==> src/rtl/mdu_iter.sv <==
// mdu_iter: iterative multiply/divide unit for MULT, MULTU, DIV and DIVU.
//
// One operation runs at a time and walks through four states.
//   IDLE  captures the operands.
//   PREP  forms the magnitudes and records the signs.
//   RUN   does 32 radix-2 steps.
//   FIX   applies the sign corrections.
// Accepting a start at edge E0 gives a done pulse in the cycle after E34.
// The result is {HI, LO}: bits 63:32 go to HI and bits 31:0 go to LO.
//
// Ports:
//   clk     rising-edge clock
//   rst     asynchronous active-low reset
//   start   request a new operation; only accepted in IDLE
//   op      00 MULT, 01 MULTU, 10 DIV, 11 DIVU (sampled with start)
//   a       rs operand: multiplicand or dividend (sampled with start)
//   b       rt operand: multiplier or divisor (sampled with start)
//   flush   abort any in-flight operation; no done is produced
//   busy    registered; high in every state except IDLE
//   stall   combinational busy | (start & ~busy)
//   done    registered one-cycle pulse; result is valid while high
//   result  registered {HI, LO}; holds its value between done pulses

module mdu_iter (
    input  logic        clk,
    input  logic        rst,
    input  logic        start,
    input  logic [1:0]  op,
    input  logic [31:0] a,
    input  logic [31:0] b,
    input  logic        flush,
    output logic        busy,
    output logic        stall,
    output logic        done,
    output logic [63:0] result
);

    typedef enum logic [1:0] {StIdle, StPrep, StRun, StFix} state_e;

    state_e      state_q, state_d;
    logic [1:0]  op_q, op_d;
    logic [31:0] a_q, a_d;
    logic [31:0] b_q, b_d;
    logic [31:0] ma_q, ma_d;       // |a|: multiplicand, or dividend shifted out MSB first
    logic [31:0] mb_q, mb_d;       // |b|: multiplier shifted out LSB first, or divisor
    logic [63:0] acc_q, acc_d;     // product, or {remainder, quotient} while dividing
    logic [4:0]  cnt_q, cnt_d;
    logic        neg_quo_q, neg_quo_d;
    logic        neg_rem_q, neg_rem_d;
    logic        busy_q, busy_d;
    logic        done_q, done_d;
    logic [63:0] result_q, result_d;

    logic        is_div;
    logic        is_signed;
    logic [32:0] mul_sum;
    logic [32:0] div_shift;
    logic [32:0] div_diff;
    logic        div_qbit;
    logic [31:0] quo_fix;
    logic [31:0] rem_fix;
    logic [63:0] prod_fix;

    assign is_div    = op_q[1];
    assign is_signed = ~op_q[0];

    // Shift-add step: add the multiplicand into the upper half when the current
    // multiplier bit is set, then shift the whole accumulator right by one.
    assign mul_sum = {1'b0, acc_q[63:32]} + (mb_q[0] ? {1'b0, ma_q} : 33'd0);

    // Restoring step: bring in the next dividend bit and trial-subtract the divisor.
    // A clear borrow bit means the subtraction fits, so the quotient bit is 1.
    assign div_shift = {acc_q[63:32], ma_q[31]};
    assign div_diff  = div_shift - {1'b0, mb_q};
    assign div_qbit  = ~div_diff[32];

    assign quo_fix  = neg_quo_q ? (32'd0 - acc_q[31:0])  : acc_q[31:0];
    assign rem_fix  = neg_rem_q ? (32'd0 - acc_q[63:32]) : acc_q[63:32];
    assign prod_fix = neg_quo_q ? (64'd0 - acc_q)        : acc_q;

    always_comb begin
        state_d   = state_q;
        op_d      = op_q;
        a_d       = a_q;
        b_d       = b_q;
        ma_d      = ma_q;
        mb_d      = mb_q;
        acc_d     = acc_q;
        cnt_d     = cnt_q;
        neg_quo_d = neg_quo_q;
        neg_rem_d = neg_rem_q;
        result_d  = result_q;
        done_d    = 1'b0;

        unique case (state_q)
            StIdle: begin
                if (start && !flush) begin
                    op_d    = op;
                    a_d     = a;
                    b_d     = b;
                    state_d = StPrep;
                end
            end

            StPrep: begin
                ma_d      = (is_signed && a_q[31]) ? (32'd0 - a_q) : a_q;
                mb_d      = (is_signed && b_q[31]) ? (32'd0 - b_q) : b_q;
                neg_quo_d = is_signed & (a_q[31] ^ b_q[31]);
                neg_rem_d = is_signed & a_q[31];
                acc_d     = 64'd0;
                cnt_d     = 5'd31;
                state_d   = StRun;
            end

            StRun: begin
                if (is_div) begin
                    acc_d[63:32] = div_qbit ? div_diff[31:0] : div_shift[31:0];
                    acc_d[31:0]  = {acc_q[30:0], div_qbit};
                    ma_d         = {ma_q[30:0], 1'b0};
                end else begin
                    acc_d = {mul_sum, acc_q[31:1]};
                    mb_d  = {1'b0, mb_q[31:1]};
                end
                if (cnt_q == 5'd0) begin
                    state_d = StFix;
                end else begin
                    cnt_d = cnt_q - 5'd1;
                end
            end

            StFix: begin
                if (is_div) begin
                    // Divide by zero returns the raw dividend in HI and all ones in LO.
                    if (b_q == 32'd0) begin
                        result_d = {a_q, 32'hFFFF_FFFF};
                    end else begin
                        result_d = {rem_fix, quo_fix};
                    end
                end else begin
                    result_d = prod_fix;
                end
                done_d  = 1'b1;
                state_d = StIdle;
            end

            default: state_d = StIdle;
        endcase

        // Flush overrides everything, including a start in the same cycle.
        if (flush) begin
            state_d  = StIdle;
            done_d   = 1'b0;
            result_d = result_q;
        end

        busy_d = (state_d != StIdle);
    end

    always_ff @(posedge clk or negedge rst) begin
        if (!rst) begin
            state_q   <= StIdle;
            op_q      <= 2'd0;
            a_q       <= 32'd0;
            b_q       <= 32'd0;
            ma_q      <= 32'd0;
            mb_q      <= 32'd0;
            acc_q     <= 64'd0;
            cnt_q     <= 5'd0;
            neg_quo_q <= 1'b0;
            neg_rem_q <= 1'b0;
            busy_q    <= 1'b0;
            done_q    <= 1'b0;
            result_q  <= 64'd0;
        end else begin
            state_q   <= state_d;
            op_q      <= op_d;
            a_q       <= a_d;
            b_q       <= b_d;
            ma_q      <= ma_d;
            mb_q      <= mb_d;
            acc_q     <= acc_d;
            cnt_q     <= cnt_d;
            neg_quo_q <= neg_quo_d;
            neg_rem_q <= neg_rem_d;
            busy_q    <= busy_d;
            done_q    <= done_d;
            result_q  <= result_d;
        end
    end

    assign busy   = busy_q;
    assign done   = done_q;
    assign result = result_q;
    assign stall  = busy_q | (start & ~busy_q);

endmodule

==> config.mk <==
export PLATFORM = asap7
export DESIGN_NAME = mdu_iter
export DESIGN_NICKNAME = d
export VERILOG_FILES = /design/src/rtl/mdu_iter.sv
export SDC_FILE = /design/constraint.sdc
export NUM_CORES = 1
export LEC_CHECK = 0
export ABC_CLOCK_PERIOD_IN_PS = 740
export BUFFER_PORTS_ARGS = -buffer_cell BUFx4_ASAP7_75t_R
export CAP_MARGIN = 20
export CORE_MARGIN = 3
export CORE_UTILIZATION = 30
export CORNER = WC
export CTS_BUF_LIST = BUFx16f_ASAP7_75t_R
export DETAILED_ROUTE_END_ITERATION = 16
export SYNTH_ARGS = -nofsm -noshare
export SYNTH_HDL_FRONTEND = slang
export SYNTH_SLANG_ARGS = --single-unit
==> constraint.sdc <==
# times in ps, capacitances in fF
create_clock -name clk -period 740 [get_ports clk]
set_input_delay 148 -clock clk [delete_from_list [all_inputs] [get_ports clk]]
set_output_delay 148 -clock clk [all_outputs]
set_load 3 [all_outputs]
==> reports/qor.yml, run 1 <==
run_status:
  status: "finished, final reports clean"
logic_synthesis:
  synth_comb_area_leader: "compound AO/OA/AOI/OAI gates"
  syn_area_per_cell_sq_um: 0.1307
  syn_area_sq_um: 343.6
  synthFlopType: "DFFASRHQNx1"
  synth_seq_cells: 269
  yosysWarnings: 1
  synth_fa_ha_area_frac: 0.01226
  synth_simple_gate_area_frac: 0.2058
  synthArstFlopShare: 1.000
  synth_area_leader_cell: "DFFASRHQNx1"
  synthCells: 2628
  synth_top_area_share: 0.2968
  synth_top_cells_by_area: "DFFASRHQNx1 (30%), XNOR2x2 (10%), AO21x1 (8.5%)"
  synth_xor_area_frac: 0.1338
  yosysSeqAreaShare: 0.2968
  synth_compound_area_frac: 0.2751
  ys_types: 50
cts:
  clock-sinks: 269
  cts_tree: "done"
  cts-root-buf: "BUFx16f"
  path_clk_slew_ps: 22
  ctsLongestPathBuffers: 3
  htree_levels: 1
  clkLatencyLatePin_ps: 108
  numCtsBuffers: 19
cells_and_area:
  final_common_cell: "AO21x1"
  seq_area_sq_um: 102.0
  utilization: 0.3382
  stdcell_count: 3325
  area_growth_pct: 11.40
  final_cell_mix: "AO21x1 (332), DFFASRHQNx1 (269), TIEHIx1 (269)"
  final.fill_count: 5398
  antenna_cells: 0
  multi_input_area_sq_um: 215.6
  drive_above_1_share: 0.3789
  fin_nets: 3075
placed_design:
  hpwlAfterDp_mm: 7.986
  place_congestion: 0.6182
  dp_cells: 3290
  io_buffers: 136
sta:
  setup_violations: 0
  slew_headroom: 0.2059
  hold_viol_final: 0
  fin_skew_ps: 11.58
  fmax_mhz: 1385
  final.period_utilization: 0.9757
  min_period_ps: 722.0
  hold_ws_ps: 39.75
  tightest_slew_ps: 254.1
  slew_violations: 0
  rsz0062_at_grt: "false"
floorplan:
  dieArea_sq_um: 1587
  design.core.area_sq_um: 1132
  rows: 124
  start_util: 0.3036
  die_y_microns: 39.84
  die_w_microns: 39.84
  ios: 137
route:
  num_vias: 27130
  wire_per_inst_microns: 3.113
  via_per_inst: 8.158
  wl_mm: 10.35
  drt_iter0_drc: 611
  drt_pass1_iterations: 6
  drc: 0
  drtAntennaViolNets: 0
global_route:
  grt_pass1_wl_mm: 14.75
  grt_util_all_layers: 0.07502
  grt_max_degree: 90
  grt_pass1_vias: 22780
  grt-ovfl-total: 0
worst_setup_path:
  crit_required_ps: 802
  crit_arrival_ps: 784
  critPathKind: "reg2reg"
  endpoint_kind: "register"
  cp-start-kind: "register"
  cp_max_fo: 13
power_and_ir_drop:
  powerDensity_nw_per_um2: 6930
  p_leak_nw: 4151
  finalPower_mw: 2.652
  ir_worst_vdd_mv: 2.244
run:
  drv_cap: 0
hold_path:
  hold_path_class: "in2async"
cells in the mapped netlist (all sizes together) (6+ instances only):
cell	count
AO31	9
AO22	19
XOR2	44
NAND2	125
AO32	71
OA22	7
AOI21	45
DFFASRHQN	269
AND2	193
OAI21	74
AO211	8
OA21	123
OR2	57
AO222	21
OAI22	6
AND5	18
MAJ	29
AO221	37
AOI22	27
AND4	40
OR3	63
OA211	44
XNOR2	241
OA222	7
AND3	107
BUF	235
AOI211	13
NOR2	162
AO21	333
INV	184
registers in the layout, indices dropped and copies added, names as in the netlist:
name and flops:
result 64, a_q 32, busy 1, ma_q 32, b_q 32, acc_q 64, mb_q 32, state_q 2
neg_quo_q 1, done 1, op_q 2, cnt_q 5, neg_rem_q 1
critical path, stage by stage, from the launching register on:
cell         delay, ps
DFFASRHQNx1         99
AND4x2              72
AND4x2              76
AND5x2              84
AND2x2              48
AND3x2              79
BUFx2               63
AO21x1              37
XNOR2x2             55
OA21x2              41
AOI21x1             20
kinds of logic after synthesis:
family                     Yosys count
DFF                                269
other                                1
and+or+nand+nor                    776
adders and majority gates           31
xor gates and xnor gates           285
AOI/OAI and AO/OA                  847
buffers and inverters              419
power breakdown:
group          internal, mW  leakage (nW)  switching, mW  total, mW
combinational         0.899          3370          0.825       1.73
clock                 0.144           149          0.138      0.282
sequential            0.476           635          0.166      0.643
total                  1.52          4150           1.13       2.65
area by class of cell:
type	instances	share of cell area
flip-flops and latches	269	0.2664
multi-input cells	1939	0.5632
repair buffers	321	0.07474
inverters	184	0.02156
tie cells	269	0.03074
clock buffers	19	0.01592
well taps	311	0.02369
clock inverters	13	0.003733
path summary, 6_finish.rpt:
| kind | to | from | cells past startpoint | slack (ps) |
|---|---|---|---|---|
| worst max-delay path | result[35] | acc_q[0] | 10 | 18 |
| worst min-delay path | busy | rst | 1 | 40 |
| worst max register to register | result[35] | acc_q[0] | 10 | 18 |
| worst min register to register | result[13] | result[13] | 1 | 84 |
| max in group asynchronous | result[46] | rst | 2 | 455 |
| min in group clk | b_q[16] | b[16] | 2 | 82 |
layer usage:
metal | up-vias | routed length (microns) | track usage | share of wire
M7 | - | 4 | 0 | 0.00039
M6 | 2 | 0 | 0 | 0
M5 | 6 | 292 | 0.01313 | 0.028
M4 | 161 | 1401 | 0.02789 | 0.14
M3 | 1883 | 4570 | 0.1382 | 0.44
M2 | 15520 | 4083 | 0.1870 | 0.39
M1 | 9557 | - | - | -
what timing repair did:
| item | in CTS | in global routing |
|---|---|---|
| hold buffers | 0 | 0 |
| endpoints found under the setup margin | 0 | 4 |
| resized for setup | 0 | 1 |
| setup buffers | 0 | 3 |
per-stage QoR:
| stage | TNS (ps) | cell area (sq um) | setup WS (ps) |
|---|---|---|---|
| floorplan | -25.64 | 356.2 | -8.800 |
| global placement | 0 | 374.9 | 21.22 |
| detailed placement | 0 | 374.9 | 15.26 |
| CTS | 0 | 382.4 | 10.21 |
| global route | 0 | 382.8 | 6.038 |
| finish | 0 | 382.8 | 17.98 |
Note: power is estimated with default switching activity, not from simulation.
==> inputs of run 2 (changes only) <==
CORE_UTILIZATION = 57   (was 30)
PLACE_DENSITY = 0.8   (was default)
SETUP_SLACK_MARGIN = 30.0   (was default)
==> reports/qor.yml, run 2 (same netlist as run 1, synthesis figures left out) <==
route:
  drtAntennaViolNets: 0  # unchanged
  wl_m3_mm: 4.684  # was 4.570 mm
  drt_iter0_drc: 753  # was 611
  route.m4.wl_mm: 1.353  # was 1.401 mm
  wl_m2_mm: 2.720  # was 4.083 mm
  drc: 0  # unchanged
  num_vias: 27270  # was 27130
  wl_mm: 9.263  # was 10.35 mm
  wire_per_inst_microns: 2.902  # was 3.113 microns
  highest_layer: "M7"  # unchanged
  via_per_inst: 8.542  # was 8.158
  drt_pass1_iterations: 6  # unchanged
global_route:
  grt_max_degree: 82  # was 90
  grt_util_all_layers: 0.1142  # was 0.07502
  grt_pass1_vias: 24180  # was 22780
  grt-ovfl-total: 0  # unchanged
  grt_pass1_wl_mm: 13.70  # was 14.75 mm
floorplan:
  die_w_microns: 30.55  # was 39.84 microns
  die_y_microns: 30.55  # was 39.84 microns
  start_util: 0.5767  # was 0.3036
  rows: 90  # was 124
  ios: 137  # unchanged
  dieArea_sq_um: 933.4  # was 1587 sq um
  design.core.area_sq_um: 595.7  # was 1132 sq um
worst_setup_path:
  crit_arrival_ps: 809  # was 784 ps
  endpoint_kind: "register"  # unchanged
  timing.rr.end: "acc_q[58]"  # was result[35]
  critPathKind: "reg2reg"  # unchanged
  r2r_start: "mb_q[0]"  # was acc_q[0]
  rr_worst_depth: 12  # was 10
  startpoint: "mb_q[0]"  # was acc_q[0]
  crit_required_ps: 833  # was 802 ps
  cp-start-kind: "register"  # unchanged
  worstSetupEndpoint: "acc_q[58]"  # was result[35]
  reg2reg_slack_ps: 24  # was 18 ps
  cp_max_fo: 45  # was 13
sta:
  slew_violations: 0  # unchanged
  slew_headroom: 0.1571  # was 0.2059
  setup_slack_ps: 24.08  # was 17.98 ps
  min_period_ps: 715.9  # was 722.0 ps
  fmax_mhz: 1397  # was 1385 MHz
  hold_viol_final: 0  # unchanged
  tightest_slew_ps: 269.7  # was 254.1 ps
  setup_tns_ps: 0  # unchanged
  hold_ws_ps: 49.01  # was 39.75 ps
  final.period_utilization: 0.9675  # was 0.9757
  setup_violations: 0  # unchanged
  rsz0062_at_grt: "true"  # was false
  fin_skew_ps: 11.50  # was 11.58 ps
cells_and_area:
  final.fill_count: 3084  # was 5398
  stdcell_count: 3192  # was 3325
  antenna_cells: 0  # unchanged
  drive_above_1_share: 0.3792  # was 0.3789
  utilization: 0.6352  # was 0.3382
  area_growth_pct: 10.13  # was 11.40%
  fin_nets: 3075  # unchanged
  final_cell_mix: "AO21x1 (332), DFFASRHQNx1 (269), TIEHIx1 (269)"  # unchanged
  multi_input_area_sq_um: 215.7  # was 215.6 sq um
  seq_area_sq_um: 102.0  # unchanged
  final_common_cell: "AO21x1"  # unchanged
  stdcell_area_sq_um: 378.4  # was 382.8 sq um
power_and_ir_drop:
  powerDensity_nw_per_um2: 6959  # was 6930 nW/um^2
  p_leak_nw: 4171  # was 4151 nW
  ir_worst_vdd_mv: 3.051  # was 2.244 mV
  finalPower_mw: 2.633  # was 2.652 mW
placed_design:
  hpwlAfterDp_mm: 7.179  # was 7.986 mm
  place_congestion: 0.6801  # was 0.6182
  placed_area_sq_um: 371.7  # was 374.9 sq um
  io_buffers: 136  # unchanged
  dp_cells: 3163  # was 3290
  dp_slack_ps: 7.499  # was 15.26 ps
cts:
  path_clk_slew_ps: 23  # was 22 ps
  clkLatencyLatePin_ps: 104  # was 108 ps
  cts_hold_buf: 0  # unchanged
  cts_tree: "done"  # unchanged
  clock-sinks: 269  # unchanged
  cts-root-buf: "BUFx16f"  # unchanged
  ctsLongestPathBuffers: 3  # unchanged
  htree_levels: 1  # unchanged
  numCtsBuffers: 17  # was 19
hold_path:
  hold_path_class: "in2async"  # unchanged
run:
  drv_cap: 0  # unchanged
run_status:
  status: "finished, final reports clean"  # unchanged
## run 2: cell count changes in the layout (fill, tap and decap cells not counted), sizes merged
cell     previous run  this run
CKINVDC             2         0
## run 2: report_power, final
part / internal, mW / leakage [nW] / total (mW) / switching (mW)
Combinational: 0.910 / 3400 / 1.74 / 0.830
Sequential: 0.476 / 635 / 0.635 / 0.158
Clock: 0.129 / 133 / 0.255 / 0.126
## run 2: final cells by class
type	instances	share of cell area
multi-input cells	1939	0.5699
clock buffers	17	0.01441
well taps	180	0.01387
clock inverters	11	0.002196
inverters	184	0.02181
tie cells	269	0.03109
flip-flops and latches	269	0.2695
repair buffers	323	0.07722
## run 2: how the worst min path moves through the flow
stage | end | start | cells after the start
detailed placement | result[17] | result[17] | 1
global route | result[22] | rst | 1
floorplan | result[12] | result[12] | 1
finish | result[22] | rst | 1
CTS | result[22] | rst | 1
global placement | result[5] | result[5] | 1
## run 2: layer usage
layer / vias up / GRT usage
M1: 9545 / -
M6: 5 / 0
M5: 7 / 0.03778
M3: 2489 / 0.2438
M2: 14900 / 0.2386
M4: 319 / 0.03222
M7: - / 0.001374
## run 2: repair_timing
item	in CTS	in global routing
setup endpoints to repair	11	17
pin swaps	4	1
setup buffers	1	0
gates resized for setup	7	4
## run 2: critical path, stage by stage (launching register included)
cell,delay [ps]
DFFASRHQNx1,116
BUFx3,51
BUFx10,51
NOR2x1,38
XNOR2x2,63
AO32x1,54
AND2x2,39
OA211x2,52
AND2x2,41
AO21x1,39
AND2x2,36
OR4x1,58
AO32x1,46
==> inputs of run 3 (changes only) <==
ABC_CLOCK_PERIOD_IN_PS = 808   (was 740)
CORE_UTILIZATION = 63   (was 57)
PLACE_DENSITY = 0.84   (was 0.8)
SLEW_MARGIN = 20   (was default)
clock period = 808 ps   (was 740 ps; I/O delays follow)
==> reports/qor.yml, run 3 (same netlist as run 1, synthesis figures left out) <==
cts:
  cts-root-buf: "BUFx16f"  # unchanged
  ctsLongestPathBuffers: 3  # unchanged
  htree_levels: 1  # unchanged
  cts_hold_buf: 0  # unchanged
  post-cts-setup-buffers: 0  # was 1
  ctsResizeCount: 0  # was 7
  cts_tree: "done"  # unchanged
  clkLatencyLatePin_ps: 105  # was 104 ps
  clock-sinks: 269  # unchanged
  path_clk_slew_ps: 22  # was 23 ps
  numCtsBuffers: 18  # was 17
worst_setup_path:
  worstSetupEndpoint: "acc_q[40]"  # was acc_q[58]
  startpoint: "mb_q[0]"  # unchanged
  rr_worst_depth: 13  # was 12
  crit_arrival_ps: 815  # was 809 ps
  r2r_start: "mb_q[0]"  # unchanged
  cp-start-kind: "register"  # unchanged
  critPathKind: "reg2reg"  # unchanged
  cp_max_fo: 29  # was 45
  reg2reg_slack_ps: 58  # was 24 ps
  timing.rr.end: "acc_q[40]"  # was acc_q[58]
  endpoint_kind: "register"  # unchanged
  crit_required_ps: 873  # was 833 ps
power_and_ir_drop:
  swShare: 0.4269  # was 0.4232
  ir_worst_vdd_mv: 2.886  # was 3.051 mV
  switchingPower_mw: 1.015  # was 1.114 mW
  powerDensity_nw_per_um2: 6400  # was 6959 nW/um^2
  clkPwrFrac: 0.104  # was 0.097
  power_frac_comb: 0.641  # was 0.662
  internal_power_mw: 1.359  # was 1.515 mW
  p_leak_nw: 4030  # was 4171 nW
  p_seq_frac: 0.256  # was 0.241
route:
  via_per_inst: 8.677  # was 8.542
  wl_m3_mm: 4.329  # was 4.684 mm
  num_vias: 26860  # was 27270
  drt_pass1_iterations: 7  # was 6
  drtAntennaViolNets: 0  # unchanged
  route.m4.wl_mm: 1.549  # was 1.353 mm
  drc: 0  # unchanged
  wl_mm: 9.016  # was 9.263 mm
  wire_per_inst_microns: 2.912  # was 2.902 microns
  wl_m2_mm: 2.615  # was 2.720 mm
  drt_iter0_drc: 955  # was 753
cells_and_area:
  final.fill_count: 2623  # was 3084
  final_cell_mix: "AO21x1 (332), DFFASRHQNx1 (269), TIEHIx1 (269)"  # unchanged
  utilization: 0.6939  # was 0.6352
  area_growth_pct: 8.122  # was 10.13%
  drive_above_1_share: 0.3595  # was 0.3792
  fin_nets: 2989  # was 3075
  stdcell_area_sq_um: 371.5  # was 378.4 sq um
  final_common_cell: "AO21x1"  # unchanged
  antenna_cells: 0  # unchanged
placed_design:
  place_congestion: 0.6626  # was 0.6801
  io_buffers: 136  # unchanged
  hpwlAfterDp_mm: 6.853  # was 7.179 mm
  placed_area_sq_um: 364.5  # was 371.7 sq um
global_route:
  grt_pass1_vias: 23380  # was 24180
  grt_util_m2: 0.2646  # was 0.2386
  grt_pass1_wl_mm: 13.37  # was 13.70 mm
  grt_busiest_layer: "M2"  # was M3
  grt_use_m4: 0.04087  # was 0.03222
  use_m3: 0.2405  # was 0.2438
  grt_max_degree: 80  # was 82
  grt-ovfl-total: 0  # unchanged
  grt_util_all_layers: 0.1201  # was 0.1142
floorplan:
  die_w_microns: 29.35  # was 30.55 microns
  ios: 137  # unchanged
  design.core.area_sq_um: 535.4  # was 595.7 sq um
  dieArea_sq_um: 861.6  # was 933.4 sq um
  die_y_microns: 29.35  # was 30.55 microns
  start_util: 0.6418  # was 0.5767
  rows: 85  # was 90
sta:
  rsz0062_at_grt: "false"  # was true
  slew_headroom: 0.1321  # was 0.1571
  setup_tns_ps: 0  # unchanged
  hold_ws_ps: 59.74  # was 49.01 ps
  min_period_ps: 750.0  # was 715.9 ps
  setup_violations: 0  # unchanged
  hold_viol_final: 0  # unchanged
  final.period_utilization: 0.9282  # was 0.9675
  fmax_mhz: 1333  # was 1397 MHz
  fin_skew_ps: 11.19  # was 11.50 ps
  tightest_slew_ps: 277.7  # was 269.7 ps
  slew_violations: 0  # unchanged
hold_path:
  hold_path_class: "in2async"  # unchanged
run_status:
  status: "finished, final reports clean"  # unchanged
run:
  drv_cap: 0  # unchanged
-- run 3: worst min-delay path by stage --
stage            endpoint        from  slack, ps  cells past startpoint
2_1_floorplan  result[12]  result[12]         80                      1
3_3_place_gp   result[28]  result[28]         83                      1
3_5_place_dp   result[15]  result[15]         84                      1
4_1_cts           a_q[27]         rst         60                      1
5_1_grt           a_q[21]         rst         62                      1
6_report          a_q[26]         rst         60                      1
-- run 3: metal layers --
layer,vias up,part of all wire
M6,2,0.0051
M7,-,0.00044
M1,9380,-
M3,2617,0.48
M4,325,0.17
M2,14510,0.29
M5,27,0.052
-- run 3: worst max-delay path, cell delays in order (launching register included) --
cell	delay, ps
DFFASRHQNx1	124
INVx2	24
AND2x2	36
FAx1	35
MAJx2	63
OA211x2	64
OAI21x1	33
AO211x2	48
AND5x2	63
OR3x1	32
BUFx6f	46
AND3x1	58
XNOR2x1	35
AO222x2	41
-- run 3: through the flow --
stage / power, mW / cells / setup WS, ps
after floorplan: 1.870 / 2896 / 31.53
after global placement: 2.085 / 3067 / 81.77
after detailed placement: 2.106 / 3067 / 76.86
after CTS: 2.351 / 3096 / 73.69
after global routing: 2.438 / 3096 / 42.71
final: 2.378 / 3096 / 58.02
-- run 3: layout make-up --
cell class | instances | area [sq um] | share of cell area
clock inverter | 11 | 1.225 | 0.003297
tie | 269 | 11.77 | 0.03167
tap | 170 | 4.957 | 0.01334
clock buffer | 18 | 5.774 | 0.01554
inverter | 184 | 8.209 | 0.02210
multi-input combinational | 1939 | 215.4 | 0.5799
sequential | 269 | 102.0 | 0.2745
timing repair buffer | 236 | 22.15 | 0.05962
-- run 3: power groups by stage --
stage	combinational [mW]	clock [mW]	sequential [mW]
after global routing	1.57	0.255	0.615
after global placement	1.48	0	0.607
after detailed placement	1.50	0	0.610
after CTS	1.50	0.245	0.604
after floorplan	1.33	0	0.536
final	1.52	0.246	0.608
